===== src/rtl/simon_pkg.sv =====
// Shared defaults and FSM state encoding for the SIMON host controller.
package simon_pkg;

    localparam int unsigned SIMON_N     = 64;
    localparam int unsigned SIMON_M     = 4;
    localparam int unsigned SIMON_DEPTH = 2;

    typedef enum logic [2:0] {
        IDLE,
        KEY_REQ,
        DATA_REQ,
        BUSY,
        READ_OUT
    } state_e;

endpackage


===== src/rtl/simon_out_fifo.sv =====
// Result buffer between the cipher core and the downstream stream.
// When full, a simultaneous pop frees the slot so a push in the same cycle still succeeds.
module simon_out_fifo #(
    parameter int unsigned WIDTH = 128,
    parameter int unsigned DEPTH = 2
) (
    input  logic             clk,
    input  logic             rst,
    input  logic             push_i,
    input  logic [WIDTH-1:0] push_data_i,
    output logic             push_ready_o,
    input  logic             pop_i,
    output logic             valid_o,
    output logic [WIDTH-1:0] pop_data_o
);

    localparam int unsigned AW = (DEPTH > 1) ? $clog2(DEPTH) : 1;
    localparam int unsigned CW = $clog2(DEPTH + 1);

    logic [WIDTH-1:0] mem_q [DEPTH];
    logic [AW-1:0]    wr_ptr_q, wr_ptr_d;
    logic [AW-1:0]    rd_ptr_q, rd_ptr_d;
    logic [CW-1:0]    count_q, count_d;
    logic             empty, full, do_push, do_pop;

    function automatic logic [AW-1:0] ptr_inc(input logic [AW-1:0] p);
        return (p == AW'(DEPTH - 1)) ? '0 : p + AW'(1);
    endfunction

    always_comb begin
        empty        = (count_q == '0);
        full         = (count_q == CW'(DEPTH));
        do_pop       = pop_i & ~empty;
        push_ready_o = ~full | do_pop;
        do_push      = push_i & push_ready_o;
        wr_ptr_d     = do_push ? ptr_inc(wr_ptr_q) : wr_ptr_q;
        rd_ptr_d     = do_pop ? ptr_inc(rd_ptr_q) : rd_ptr_q;
        count_d      = count_q + CW'(do_push) - CW'(do_pop);
        valid_o      = ~empty;
        pop_data_o   = empty ? '0 : mem_q[rd_ptr_q];
    end

    always_ff @(posedge clk or posedge rst) begin
        if (rst) begin
            wr_ptr_q <= '0;
            rd_ptr_q <= '0;
            count_q  <= '0;
        end else begin
            wr_ptr_q <= wr_ptr_d;
            rd_ptr_q <= rd_ptr_d;
            count_q  <= count_d;
        end
    end

    always_ff @(posedge clk) begin
        if (do_push) begin
            mem_q[wr_ptr_q] <= push_data_i;
        end
    end

endmodule


===== src/rtl/simon_host_ctrl.sv =====
// Host-side controller: accepts keys and blocks, sequences the SIMON core handshakes,
// and buffers results for a downstream valid/ready stream.
module simon_host_ctrl
    import simon_pkg::*;
#(
    parameter int unsigned N     = SIMON_N,
    parameter int unsigned M     = SIMON_M,
    parameter int unsigned DEPTH = SIMON_DEPTH
) (
    input  logic           clk,
    input  logic           R,
    input  logic           key_valid,
    output logic           key_ready,
    input  logic [M*N-1:0] key_in,
    input  logic           mode_in,
    input  logic           in_valid,
    output logic           in_ready,
    input  logic [2*N-1:0] in_block,
    output logic           out_valid,
    input  logic           out_ready,
    output logic [2*N-1:0] out_block,
    output logic           newKey,
    output logic           newData,
    output logic           readData,
    output logic [M*N-1:0] key,
    output logic [2*N-1:0] inData,
    output logic           enc_dec,
    input  logic           loadKey,
    input  logic           loadData,
    input  logic           doneData,
    input  logic [2*N-1:0] outData,
    output logic [15:0]    blk_count
);

    state_e         state_q, state_d;
    logic           armed_q;
    logic           key_loaded_q, key_loaded_d;
    logic [M*N-1:0] key_q, key_d;
    logic           enc_dec_q, enc_dec_d;
    logic [2*N-1:0] in_data_q, in_data_d;
    logic           new_key_q, new_key_d;
    logic           new_data_q, new_data_d;
    logic           read_data_q, read_data_d;
    logic [15:0]    blk_count_q, blk_count_d;

    logic           fifo_push, fifo_can_push, fifo_pop;

    always_comb begin
        state_d      = state_q;
        key_loaded_d = key_loaded_q;
        key_d        = key_q;
        enc_dec_d    = enc_dec_q;
        in_data_d    = in_data_q;
        new_key_d    = new_key_q;
        new_data_d   = new_data_q;
        read_data_d  = read_data_q;
        fifo_push    = 1'b0;
        key_ready    = 1'b0;
        in_ready     = 1'b0;

        unique case (state_q)
            IDLE: begin
                // armed_q keeps requests off the first edge after reset release;
                // a pending key load masks in_ready so no block handshake is lost.
                key_ready = armed_q;
                in_ready  = armed_q & key_loaded_q & ~key_valid;
                if (armed_q && key_valid) begin
                    key_d     = key_in;
                    enc_dec_d = mode_in;
                    new_key_d = 1'b1;
                    state_d   = KEY_REQ;
                end else if (in_valid && in_ready) begin
                    in_data_d  = in_block;
                    new_data_d = 1'b1;
                    state_d    = DATA_REQ;
                end
            end
            KEY_REQ: begin
                if (loadKey) begin
                    new_key_d    = 1'b0;
                    key_loaded_d = 1'b1;
                    state_d      = IDLE;
                end
            end
            DATA_REQ: begin
                if (loadData) begin
                    new_data_d = 1'b0;
                    state_d    = BUSY;
                end
            end
            BUSY: begin
                if (doneData && fifo_can_push) begin
                    fifo_push   = 1'b1;
                    read_data_d = 1'b1;
                    state_d     = READ_OUT;
                end
            end
            READ_OUT: begin
                if (!doneData) begin
                    read_data_d = 1'b0;
                    state_d     = IDLE;
                end
            end
            default: state_d = IDLE;
        endcase
    end

    always_comb begin
        fifo_pop    = out_valid & out_ready;
        blk_count_d = blk_count_q + {15'd0, fifo_pop};
    end

    always_ff @(posedge clk or posedge R) begin
        if (R) begin
            state_q      <= IDLE;
            armed_q      <= 1'b0;
            key_loaded_q <= 1'b0;
            key_q        <= '0;
            enc_dec_q    <= 1'b0;
            in_data_q    <= '0;
            new_key_q    <= 1'b0;
            new_data_q   <= 1'b0;
            read_data_q  <= 1'b0;
            blk_count_q  <= '0;
        end else begin
            state_q      <= state_d;
            armed_q      <= 1'b1;
            key_loaded_q <= key_loaded_d;
            key_q        <= key_d;
            enc_dec_q    <= enc_dec_d;
            in_data_q    <= in_data_d;
            new_key_q    <= new_key_d;
            new_data_q   <= new_data_d;
            read_data_q  <= read_data_d;
            blk_count_q  <= blk_count_d;
        end
    end

    simon_out_fifo #(
        .WIDTH(2*N),
        .DEPTH(DEPTH)
    ) u_out_fifo (
        .clk         (clk),
        .rst         (R),
        .push_i      (fifo_push),
        .push_data_i (outData),
        .push_ready_o(fifo_can_push),
        .pop_i       (fifo_pop),
        .valid_o     (out_valid),
        .pop_data_o  (out_block)
    );

    assign newKey    = new_key_q;
    assign newData   = new_data_q;
    assign readData  = read_data_q;
    assign key       = key_q;
    assign enc_dec   = enc_dec_q;
    assign inData    = in_data_q;
    assign blk_count = blk_count_q;

endmodule


===== config.mk =====
export PLATFORM = asap7
export DESIGN_NAME = simon_host_ctrl
export DESIGN_NICKNAME = d
export VERILOG_FILES = /design/src/rtl/simon_pkg.sv /design/src/rtl/simon_out_fifo.sv /design/src/rtl/simon_host_ctrl.sv
export SDC_FILE = /design/constraint.sdc
export NUM_CORES = 1
export LEC_CHECK = 0
export BUFFER_PORTS_ARGS = -buffer_cell BUFx2_ASAP7_75t_R
export CAP_MARGIN = 20
export CORE_AREA = 1 1 34.9 35.1
export CORNER = TC
export DETAILED_ROUTE_END_ITERATION = 10
export DIE_AREA = 0 0 35.9 36.1
export GPL_TIMING_DRIVEN = 1
export PLACE_DENSITY = 0.64
export REMOVE_ABC_BUFFERS = 1
export SYNTH_ARGS = -nofsm -noshare
export SYNTH_HDL_FRONTEND = slang
export SYNTH_HIERARCHICAL = 1
export SYNTH_MINIMUM_KEEP_SIZE = 0
export SYNTH_SLANG_ARGS = --single-unit

===== constraint.sdc =====
# times in ps, capacitances in fF
create_clock -name clk -period 1160 [get_ports clk]
set_input_delay 116 -clock clk [delete_from_list [all_inputs] [get_ports clk]]
set_output_delay 116 -clock clk [all_outputs]
set_load 3 [all_outputs]

==> flow_metrics.env, run 1 <==
export IMPL_status="finished, violations left"
export IMPL_violations="slew limit"
export IMPL_yosys_top_cells_area="DFFASRHQNx1 36%, DFFHQNx1 17%, NAND2x1 13%, OA21x2 12%, INVx1 5.6%"
export IMPL_grt_overflow_total=0
export IMPL_regToRegStartpoint="u_out_fifo/count_q[0]$_DFF_PP0_"
export IMPL_cts_hold_fix_buffers=0
export IMPL_grtUsageTotal=0.119
export IMPL_drive_gt1_frac=0.439
export IMPL_drt_iter0_markers=896
export IMPL_drc=0
export IMPL_max_freq_mhz=1370
export IMPL_hp_class="input pin to asynchronous set/reset pin"
export IMPL_syn_avg_cell_area_sq_um=0.142
export IMPL_synth_top_area_cell="DFFASRHQNx1"
export IMPL_grt_start_max_net_pins=197
export IMPL_p_total_mw=3.67
export IMPL_io_pins=1056
export IMPL_portBuffers=1055
export IMPL_pre_cts_slack_ps=411
export IMPL_slowest_delay_ps=94
export IMPL_path_cells="NAND2x1, NAND2x1, INVx1, OR3x2, BUFx10, NAND2x1, OR4x1, INVx1, AND2x2, NAND2x2, BUFx6f, AO21x2"
export IMPL_ir_worst_vdd_mv=1.87
export IMPL_synth_simple_area_share=0.166
export IMPL_slew_viol_final=143
export IMPL_worstReg2RegEnd="u_out_fifo/mem_q[1][83]$_DFFE_PP_"
export IMPL_clk_latency_ps=100
export IMPL_path_buf_inv=4
export IMPL_cts_sinks=669
export IMPL_ctsResizeCount=0
export IMPL_crit_type="flip-flop to flip-flop"
export IMPL_setup_violations=0
export IMPL_rr_worst_depth=12
export IMPL_final_fill_count=6009
export IMPL_postCtsSetupBuffers=0
export IMPL_grt_util_m2=0.253
export IMPL_layout_nets=4897
export IMPL_num_rows=126
export IMPL_cp_common_cell="NAND2x1"
export IMPL_grt_pass1_vias=27800
export IMPL_period_minus_slack_ps=728
export IMPL_ys_ff_latch=669
export IMPL_grtUsagem3=0.192
export IMPL_async_flop_share=0.617
export IMPL_grt_setup_unrepaired="no"
export IMPL_cp_end_kind="flip-flop"
export IMPL_timing_final_ws_setup_ps=432
export IMPL_grt_use_m4=0.0890
export IMPL_dr_pass1_iters=4
export IMPL_wl_per_cell_um=2.85
export IMPL_final_hold_violation_count=0
export IMPL_synthesis_area_sq_um=432
export IMPL_cts_inserted_buffers=39
export IMPL_hpwl_um=10300
export IMPL_die_w_um=35.9
export IMPL_synth_compound_area_frac=0.192
export IMPL_leakage_nw=410
export IMPL_drt_antenna_violating_nets=0
export IMPL_worstPathMaxFanout=106
export IMPL_diodes=0
export IMPL_area_growth_pct=24.2
export IMPL_synth_comb_area_leader="compound AO/OA/AOI/OAI gates"
export IMPL_period_share=0.628
export IMPL_die_h_um=36.1
export IMPL_grt_pass1_wl_um=18500
export IMPL_ys_types=34
export IMPL_yosysTopAreaCellShare=0.363
export IMPL_synthAdderAreaFrac=0
export IMPL_cts_htree_levels=2
export IMPL_synthXorXnorAreaFrac=0.00449
export IMPL_startpoint_type="flip-flop"
export IMPL_critical_path_required_ps=1248
export IMPL_drv_cap=0
export IMPL_clk_path_buf_depth=3
export IMPL_dr_total_vias=31900
export IMPL_yosysSeqAreaShare=0.536
export IMPL_gp_congestion=0.621
export IMPL_start_util=0.375
export IMPL_tightestPinTransition_ps=374
export IMPL_syn_inst=3045
export IMPL_cts_root_buf="BUFx8"
export IMPL_rrSetupSlack_ps=432
export IMPL_core_area_sq_um=1150
export IMPL_worst_path_max_delay_cell="AND2x2"
export IMPL_crit_family="simple AND/OR/NAND/NOR gates"
export IMPL_dieArea_sq_um=1300
export IMPL_cts_clk_slew_worst_paths_ps=18
export IMPL_crit_arrival_ps=816
export IMPL_cts_tree="built"
export IMPL_yosysWarnings=33
export IMPL_worst_slew_margin_rel=-0.169
export IMPL_drt_total_wl_um=13400
export IMPL_via_per_inst=6.76
export IMPL_fin_skew_ps=9.85
export IMPL_top_usage_layer="M2"
export IMPL_power_per_cell_area_nw_per_um2=6840
export IMPL_synthFlopType="DFFASRHQNx1"
kinds of logic (layout without fill, tap and decap cells):
family	after synthesis	in the layout
simple gates	815	815
compound gates	792	792
buf+inv	755	1701
flops	669	669
xor+xnor	12	12
other cells	2	414
placed cells by master, fill, tap and decap left out, types with 10 or more instances in the layout:
cell type,n
TIEHIx1,414
OA211x2,132
BUFx2,1065
DFFHQNx1,256
BUFx16f,34
DFFASRHQNx1,413
AND3x1,130
OA21x2,514
AND2x2,10
AO21x2,109
NAND2x1,647
INVx1,549
XNOR2x2,11
AO21x1,25
routing by layer:
layer	wire, um	vias up	part of all wire
M1	-	11700	-
M2	4590	17100	0.34
M3	5200	2408	0.39
M4	2380	657	0.18
M5	1200	10	0.089
M6	61	6	0.0045
M7	0	-	0
flip-flops by register name, indices dropped and copies added (netlist names):
name                 cells
newKey                   1
armed_q                  1
u_out_fifo/wr_ptr_q      1
enc_dec                  1
state_q                  3
readData                 1
u_out_fifo/mem_q       256
newData                  1
inData                 128
key_loaded_q             1
u_out_fifo/count_q       2
blk_count               16
key                    256
u_out_fifo/rd_ptr_q      1
synth_stat cells (25+ instances only):
master         n
AND3x1       130
AO21x1        25
AO21x2       109
BUFx2        121
BUFx3         38
BUFx6f        32
DFFASRHQNx1  413
DFFHQNx1     256
INVx1        550
NAND2x1      647
OA211x2      132
OA21x2       514
power breakdown:
| group | total (mW) | internal, mW | switching, mW |
|---|---|---|---|
| Combinational | 1.70 | 0.817 | 0.878 |
| Clock | 0.495 | 0.249 | 0.246 |
| Sequential | 1.48 | 1.25 | 0.225 |
worst max-delay path by stage:
| stage | end | start | depth (start not counted) | slack (ps) |
|---|---|---|---|---|
| 6_report | u_out_fifo/mem_q[1][83]$_DFFE_PP_ | u_out_fifo/count_q[0]$_DFF_PP0_ | 12 | 432 |
| 5_1_grt | u_out_fifo/mem_q[1][94]$_DFFE_PP_ | u_out_fifo/count_q[0]$_DFF_PP0_ | 12 | 416 |
| 4_1_cts | u_out_fifo/mem_q[1][91]$_DFFE_PP_ | u_out_fifo/count_q[0]$_DFF_PP0_ | 12 | 434 |
| 3_5_place_dp | u_out_fifo/mem_q[1][42]$_DFFE_PP_ | out_ready | 12 | 411 |
| 3_3_place_gp | u_out_fifo/mem_q[1][69]$_DFFE_PP_ | out_ready | 12 | 421 |
| 2_1_floorplan | enc_dec$_DFFE_PP0P_ | state_q[0]$_DFFE_PP0P_ | 3 | -907 |
metrics by stage:
stage / utilization / TNS [ps] / hold slack, ps / cells / instance area, sq um
6_report: 0.465 / 0 / 25.5 / 4719 / 536
3_5_place_dp: 0.451 / 0 / 57.9 / 4647 / 519
5_1_grt: 0.465 / 0 / 14.7 / 4719 / 536
3_3_place_gp: 0.451 / 0 / 57.4 / 4647 / 519
2_1_floorplan: - / -282458 / 55.2 / 3253 / 430
4_1_cts: 0.464 / 0 / 16.6 / 4715 / 534
layout make-up:
type | instances | area [sq um] | area share
Sequential cell | 669 | 231 | 0.431
Multi-Input combinational cell | 1619 | 156 | 0.292
Timing Repair Buffer | 1082 | 81.9 | 0.153
Inverter | 551 | 24.2 | 0.0451
Tie cell | 414 | 18.1 | 0.0338
Clock buffer | 57 | 13.7 | 0.0256
Tap cell | 316 | 9.21 | 0.0172
Clock inverter | 11 | 1.50 | 0.00280
Note: power is estimated with default switching activity, not from simulation.
==> inputs of run 2 (changes only) <==
--- a/config.mk
+++ b/config.mk
@@ -5,6 +5,7 @@
 export SDC_FILE = /design/constraint.sdc
 export NUM_CORES = 1
 export LEC_CHECK = 0
+export ABC_AREA = 1
 export BUFFER_PORTS_ARGS = -buffer_cell BUFx2_ASAP7_75t_R
 export CAP_MARGIN = 20
 export CORE_AREA = 1 1 34.9 35.1
==> constraint.sdc (replaced) <==
# times in ps, capacitances in fF
create_clock -name clk -period 590 [get_ports clk]
set_input_delay 59 -clock clk [delete_from_list [all_inputs] [get_ports clk]]
set_output_delay 59 -clock clk [all_outputs]
set_load 3 [all_outputs]
==> flow_metrics.env, run 2 <==
export IMPL_critical_path_required_ps=677
export IMPL_clk_path_buf_depth=3
export IMPL_dieArea_sq_um=1300
export IMPL_via_per_inst=6.74
export IMPL_drt_total_wl_um=14100
export IMPL_dr_wl_m3_um=6260
export IMPL_status="completed"
export IMPL_clk_latency_ps=98
export IMPL_fin_skew_ps=8.92
export IMPL_grt_setup_unrepaired="no"
export IMPL_area_growth_pct=38.9
export IMPL_ys_types=31
export IMPL_critPathLaunch="u_out_fifo/count_q[0]$_DFF_PP0_"
export IMPL_core_area_sq_um=1150
export IMPL_grt_pass1_wl_um=20100
export IMPL_io_pins=1056
export IMPL_ys_ff_latch=669
export IMPL_gp_congestion=0.619
export IMPL_grtUsageTotal=0.124
export IMPL_setup_violations=0
export IMPL_wl_per_cell_um=2.52
export IMPL_drive_gt1_frac=0.468
export IMPL_cts_htree_levels=2
export IMPL_drt_iter0_markers=905
export IMPL_num_rows=126
export IMPL_max_freq_mhz=1930
export IMPL_swShare=0.388
export IMPL_cts_clk_slew_worst_paths_ps=18
export IMPL_p_int_mw=4.41
export IMPL_tightestPinTransition_ps=302
export IMPL_worstSetupEndpoint="u_out_fifo/mem_q[1][12]$_DFFE_PP_"
export IMPL_grt_overflow_total=0
export IMPL_final_common_cell="BUFx2"
export IMPL_die_h_um=36.1
export IMPL_syn_inst=3104
export IMPL_crit_arrival_ps=606
export IMPL_period_minus_slack_ps=519
export IMPL_cts_root_buf="BUFx8"
export IMPL_crit_type="flip-flop to flip-flop"
export IMPL_synth_common_cells="550 x INVx1, 413 x DFFASRHQNx1, 391 x AND3x1, 316 x AO21x1, 282 x NAND2x1"
export IMPL_yosys_top_cells_area="DFFASRHQNx1 36%, DFFHQNx1 17%, AND3x1 7.9%, AO21x1 6.4%, NAND2x1 5.7%"
export IMPL_cts_hold_fix_buffers=788
export IMPL_hpwl_um=10000
export IMPL_startpoint_type="flip-flop"
export IMPL_rrSetupSlack_ps=71
export IMPL_wl_m2_um=4640
export IMPL_worstPathMaxFanout=98
export IMPL_p_total_mw=7.21
export IMPL_async_flop_share=0.617
export IMPL_syn_avg_cell_area_sq_um=0.139
export IMPL_period_share=0.879
export IMPL_yosysWarnings=33
export IMPL_synthFlopType="DFFASRHQNx1"
export IMPL_synthesis_area_sq_um=431
export IMPL_layout_common_cells="1,856 x BUFx2, 548 x INVx1, 414 x TIEHIx1"
export IMPL_rr_worst_depth=12
export IMPL_yosysTopAreaCellShare=0.364
export IMPL_cts_inserted_buffers=39
export IMPL_ir_worst_vdd_mv=4.04
export IMPL_drv_cap=0
export IMPL_p_sw_mw=2.80
export IMPL_power_share_combinational=0.499
export IMPL_yosysSeqAreaShare=0.537
export IMPL_dr_pass1_iters=4
export IMPL_worst_slew_margin_rel=0.0551
export IMPL_dr_total_vias=37600
export IMPL_cp_end_kind="flip-flop"
export IMPL_regToRegStartpoint="u_out_fifo/count_q[0]$_DFF_PP0_"
export IMPL_cts_tree="built"
export IMPL_diodes=0
export IMPL_slew_viol_final=0
export IMPL_cts_sinks=669
export IMPL_die_w_um=35.9
export IMPL_postCtsSetupBuffers=0
export IMPL_wl_m4_um=2340
export IMPL_grt_start_max_net_pins=156
export IMPL_grt_pass1_vias=33200
export IMPL_ctsResizeCount=0
export IMPL_synth_top_area_cell="DFFASRHQNx1"
export IMPL_portBuffers=1055
export IMPL_final_fill_count=5820
export IMPL_fin_util=0.519
export IMPL_leakage_nw=451
export IMPL_clkPwrFrac=0.147
export IMPL_synth_most_common_cell="INVx1"
export IMPL_drc=0
export IMPL_power_per_cell_area_nw_per_um2=12100
export IMPL_drt_antenna_violating_nets=0
export IMPL_worstReg2RegEnd="u_out_fifo/mem_q[1][12]$_DFFE_PP_"
export IMPL_layout_nets=5752
export IMPL_p_seq_frac=0.355
export IMPL_start_util=0.374
export IMPL_hp_class="input pin to flip-flop"
export IMPL_final_hold_violation_count=0
[run 2: final cells by class]
class	instances	area, sq um	share of cell area
inverters	551	24.2	0.0404
multi-input cells	1654	156	0.261
tie cells	414	18.1	0.0303
flip-flops and latches	669	231	0.387
clock buffers	60	15.5	0.0259
clock inverters	12	1.87	0.00312
well taps	316	9.21	0.0154
repair buffers	1902	142	0.238
[run 2: cells by family after synthesis]
logic type / synth area share
AO/OA/AOI/OAI: 0.181
buffers and inverters: 0.101
flip-flops: 0.537
AND/OR/NAND/NOR: 0.178
XOR/XNOR: 0.00335
other: 0.000203
[run 2: critical path, cell delays in order (launching register included)]
cell	delay, ps
DFFASRHQNx1	74
NAND2x1	28
NAND2x1	20
INVx1	26
NOR2x1	25
NAND2x1	20
AND4x1	39
INVx1	18
AOI21x1	26
BUFx6f	34
NAND2x1	31
BUFx6f	45
AO21x1	47
[run 2: per-stage QoR]
step                instances  TNS (ps)  setup WS, ps  hold slack (ps)  cell area, sq um
global placement         4705         0           119             57.5               521
finish                   5578         0          71.3             8.39               598
detailed placement       4705         0           114             58.0               521
floorplan                3288   -654168          -987             46.5               429
CTS                      5565         0          90.4           0.0105               596
global route             5578         0          55.6            0.220               598
[run 2: routing by layer]
layer	share of wire	GRT usage
M2	0.33	0.271
M3	0.45	0.233
M4	0.17	0.0700
M5	0.056	0.0397
M6	0.0012	0.000965
M7	0	0
[run 2: worst min path at each step]
stage                                  from                         endpoint  slack, ps  cells after the start
global placement    blk_count[14]$_DFF_PP0_          blk_count[14]$_DFF_PP0_         58                      1
detailed placement  blk_count[14]$_DFF_PP0_          blk_count[14]$_DFF_PP0_         58                      1
global route                     key_in[56]              key[56]$_DFFE_PP0P_        0.2                      4
floorplan                                 R  u_out_fifo/count_q[0]$_DFF_PP0_         46                      1
CTS                             key_in[247]             key[247]$_DFFE_PP0P_       0.01                      4
finish                          key_in[155]             key[155]$_DFFE_PP0P_          8                      4
[run 2: power by group through the flow]
stage	Sequential (mW)	Clock (mW)	Combinational (mW)
finish	2.56	1.06	3.59
detailed placement	2.59	0	3.45
global route	2.59	1.10	3.72
global placement	2.59	0	3.45
floorplan	2.61	0	2.25
CTS	2.56	1.06	3.56
==> inputs of run 3 (changes only) <==
--- a/config.mk
+++ b/config.mk
@@ -5,7 +5,7 @@
 export SDC_FILE = /design/constraint.sdc
 export NUM_CORES = 1
 export LEC_CHECK = 0
-export ABC_AREA = 1
+export ABC_AREA = 0
 export BUFFER_PORTS_ARGS = -buffer_cell BUFx2_ASAP7_75t_R
 export CAP_MARGIN = 20
 export CORE_AREA = 1 1 34.9 35.1
@@ -15,6 +15,7 @@
 export GPL_TIMING_DRIVEN = 1
 export PLACE_DENSITY = 0.64
 export REMOVE_ABC_BUFFERS = 1
+export SLEW_MARGIN = 25
 export SYNTH_ARGS = -nofsm -noshare
 export SYNTH_HDL_FRONTEND = slang
 export SYNTH_HIERARCHICAL = 1
==> flow_metrics.env, run 3 (same netlist as run 1, synthesis figures left out) <==
export IMPL_status="completed"
export IMPL_wl_per_cell_um=2.49
export IMPL_hp_class="input pin to flip-flop"
export IMPL_worstPathMaxFanout=71
export IMPL_period_share=0.918
export IMPL_period_minus_slack_ps=542
export IMPL_final_area_sq_um=615
export IMPL_layout_common_cells="2,083 x BUFx2, 647 x NAND2x1, 549 x INVx1"
export IMPL_die_h_um=36.1
export IMPL_ctsResizeCount=0
export IMPL_cts_root_buf="BUFx8"
export IMPL_leakage_nw=487
export IMPL_rr_worst_depth=12
export IMPL_portBuffers=1055
export IMPL_holdWs_ps=7.87
export IMPL_wl_m4_um=2360
export IMPL_tightestPinTransition_ps=270
export IMPL_drt_total_wl_um=14400
export IMPL_dieArea_sq_um=1300
export IMPL_max_freq_mhz=1850
export IMPL_clkPwrFrac=0.141
export IMPL_cts_tree="built"
export IMPL_num_rows=126
export IMPL_grt_pass1_vias=33300
export IMPL_start_util=0.375
export IMPL_cts_inserted_buffers=39
export IMPL_io_pins=1056
export IMPL_drt_antenna_violating_nets=0
export IMPL_cts_htree_levels=2
export IMPL_instances_no_fill=5765
export IMPL_cp_end_kind="flip-flop"
export IMPL_final_common_cell="BUFx2"
export IMPL_layout_nets=5941
export IMPL_area_growth_pct=42.6
export IMPL_fin_util=0.534
export IMPL_worstSetupEndpoint="u_out_fifo/mem_q[1][89]$_DFFE_PP_"
export IMPL_critPathLaunch="u_out_fifo/count_q[0]$_DFF_PP0_"
export IMPL_dp_cells=4666
export IMPL_via_per_inst=6.49
export IMPL_p_int_mw=4.72
export IMPL_p_sw_mw=2.74
export IMPL_crit_type="flip-flop to flip-flop"
export IMPL_tns_ps=0
export IMPL_crit_arrival_ps=623
export IMPL_cts_sinks=669
export IMPL_swShare=0.367
export IMPL_clk_path_buf_depth=3
export IMPL_p_total_mw=7.46
export IMPL_grt_pass1_wl_um=20300
export IMPL_fin_skew_ps=10.0
export IMPL_grt_start_max_net_pins=155
export IMPL_drc=0
export IMPL_dr_total_vias=37400
export IMPL_slew_viol_final=0
export IMPL_ir_worst_vdd_mv=3.66
export IMPL_drive_gt1_frac=0.547
export IMPL_power_share_combinational=0.468
export IMPL_grtUsageTotal=0.127
export IMPL_power_per_cell_area_nw_per_um2=12100
export IMPL_setup_violations=0
export IMPL_hpwl_um=10600
export IMPL_drv_cap=0
export IMPL_rrSetupSlack_ps=48
export IMPL_regToRegStartpoint="u_out_fifo/count_q[0]$_DFF_PP0_"
export IMPL_dr_pass1_iters=4
export IMPL_worst_slew_margin_rel=0.155
export IMPL_gp_congestion=0.628
export IMPL_dr_wl_m3_um=6320
export IMPL_diodes=0
export IMPL_core_area_sq_um=1150
export IMPL_cts_clk_slew_worst_paths_ps=16
export IMPL_grt_setup_unrepaired="no"
export IMPL_p_seq_frac=0.391
export IMPL_timing_final_ws_setup_ps=48.2
export IMPL_pre_cts_slack_ps=83.4
export IMPL_die_w_um=35.9
export IMPL_worstReg2RegEnd="u_out_fifo/mem_q[1][89]$_DFFE_PP_"
export IMPL_final_hold_violation_count=0
export IMPL_dpl_cell_area_sq_um=521
export IMPL_wl_m2_um=4830
export IMPL_clk_latency_ps=98
export IMPL_critical_path_required_ps=672
export IMPL_grt_overflow_total=0
export IMPL_startpoint_type="flip-flop"
export IMPL_drt_iter0_markers=885
run 3: worst min path at each step:
stage / startpoint / endpoint / slack (ps) / cells past startpoint
global placement: newKey$_DFFE_PP0P_ / newKey$_DFFE_PP0P_ / 57 / 1
floorplan: R / u_out_fifo/count_q[0]$_DFF_PP0_ / 46 / 1
detailed placement: newKey$_DFFE_PP0P_ / newKey$_DFFE_PP0P_ / 57 / 1
finish: outData[118] / u_out_fifo/mem_q[0][118]$_DFFE_PP_ / 8 / 3
global route: outData[118] / u_out_fifo/mem_q[0][118]$_DFFE_PP_ / 0.07 / 3
CTS: key_in[69] / key[69]$_DFFE_PP0P_ / -21 / 2
run 3: area by class of cell:
cell class	count	area, sq um
clock buffer	58	15.5
clock inverter	12	1.74
fill	5843	536
inverter	551	24.2
multi-input combinational	1619	156
sequential	669	231
tap	316	9.21
tie	414	18.1
timing repair buffer	2126	159
run 3: power by group through the flow:
stage	Clock [mW]	Sequential, mW	Combinational (mW)
CTS	1.06	2.91	3.44
global route	1.10	2.95	3.61
floorplan	0	3.00	2.53
global placement	0	2.94	3.30
detailed placement	0	2.95	3.32
finish	1.05	2.91	3.49
run 3: repair_timing:
item                      in CTS  in global routing
setup buffers                  0                  0
hold endpoints to repair     676                 81
hold buffers                 948                 76
run 3: layer usage:
| layer | track usage | share of wire | vias up |
|---|---|---|---|
| M1 | - | - | 13800 |
| M2 | 0.274 | 0.34 | 19800 |
| M3 | 0.237 | 0.44 | 3084 |
| M4 | 0.0748 | 0.16 | 661 |
| M5 | 0.0400 | 0.055 | 14 |
| M6 | 0.00656 | 0.0053 | 8 |
| M7 | 0 | 0 | - |
run 3: critical path: stages, from the launching register on:
cell         delay [ps]
DFFASRHQNx1          81
NAND2x1              31
NAND2x1              23
INVx1                33
OR3x2                30
NAND2x1              14
OR4x1                47
INVx1                39
AND2x2               38
BUFx10               35
BUFx24               54
AND3x1               33
AO21x2               18
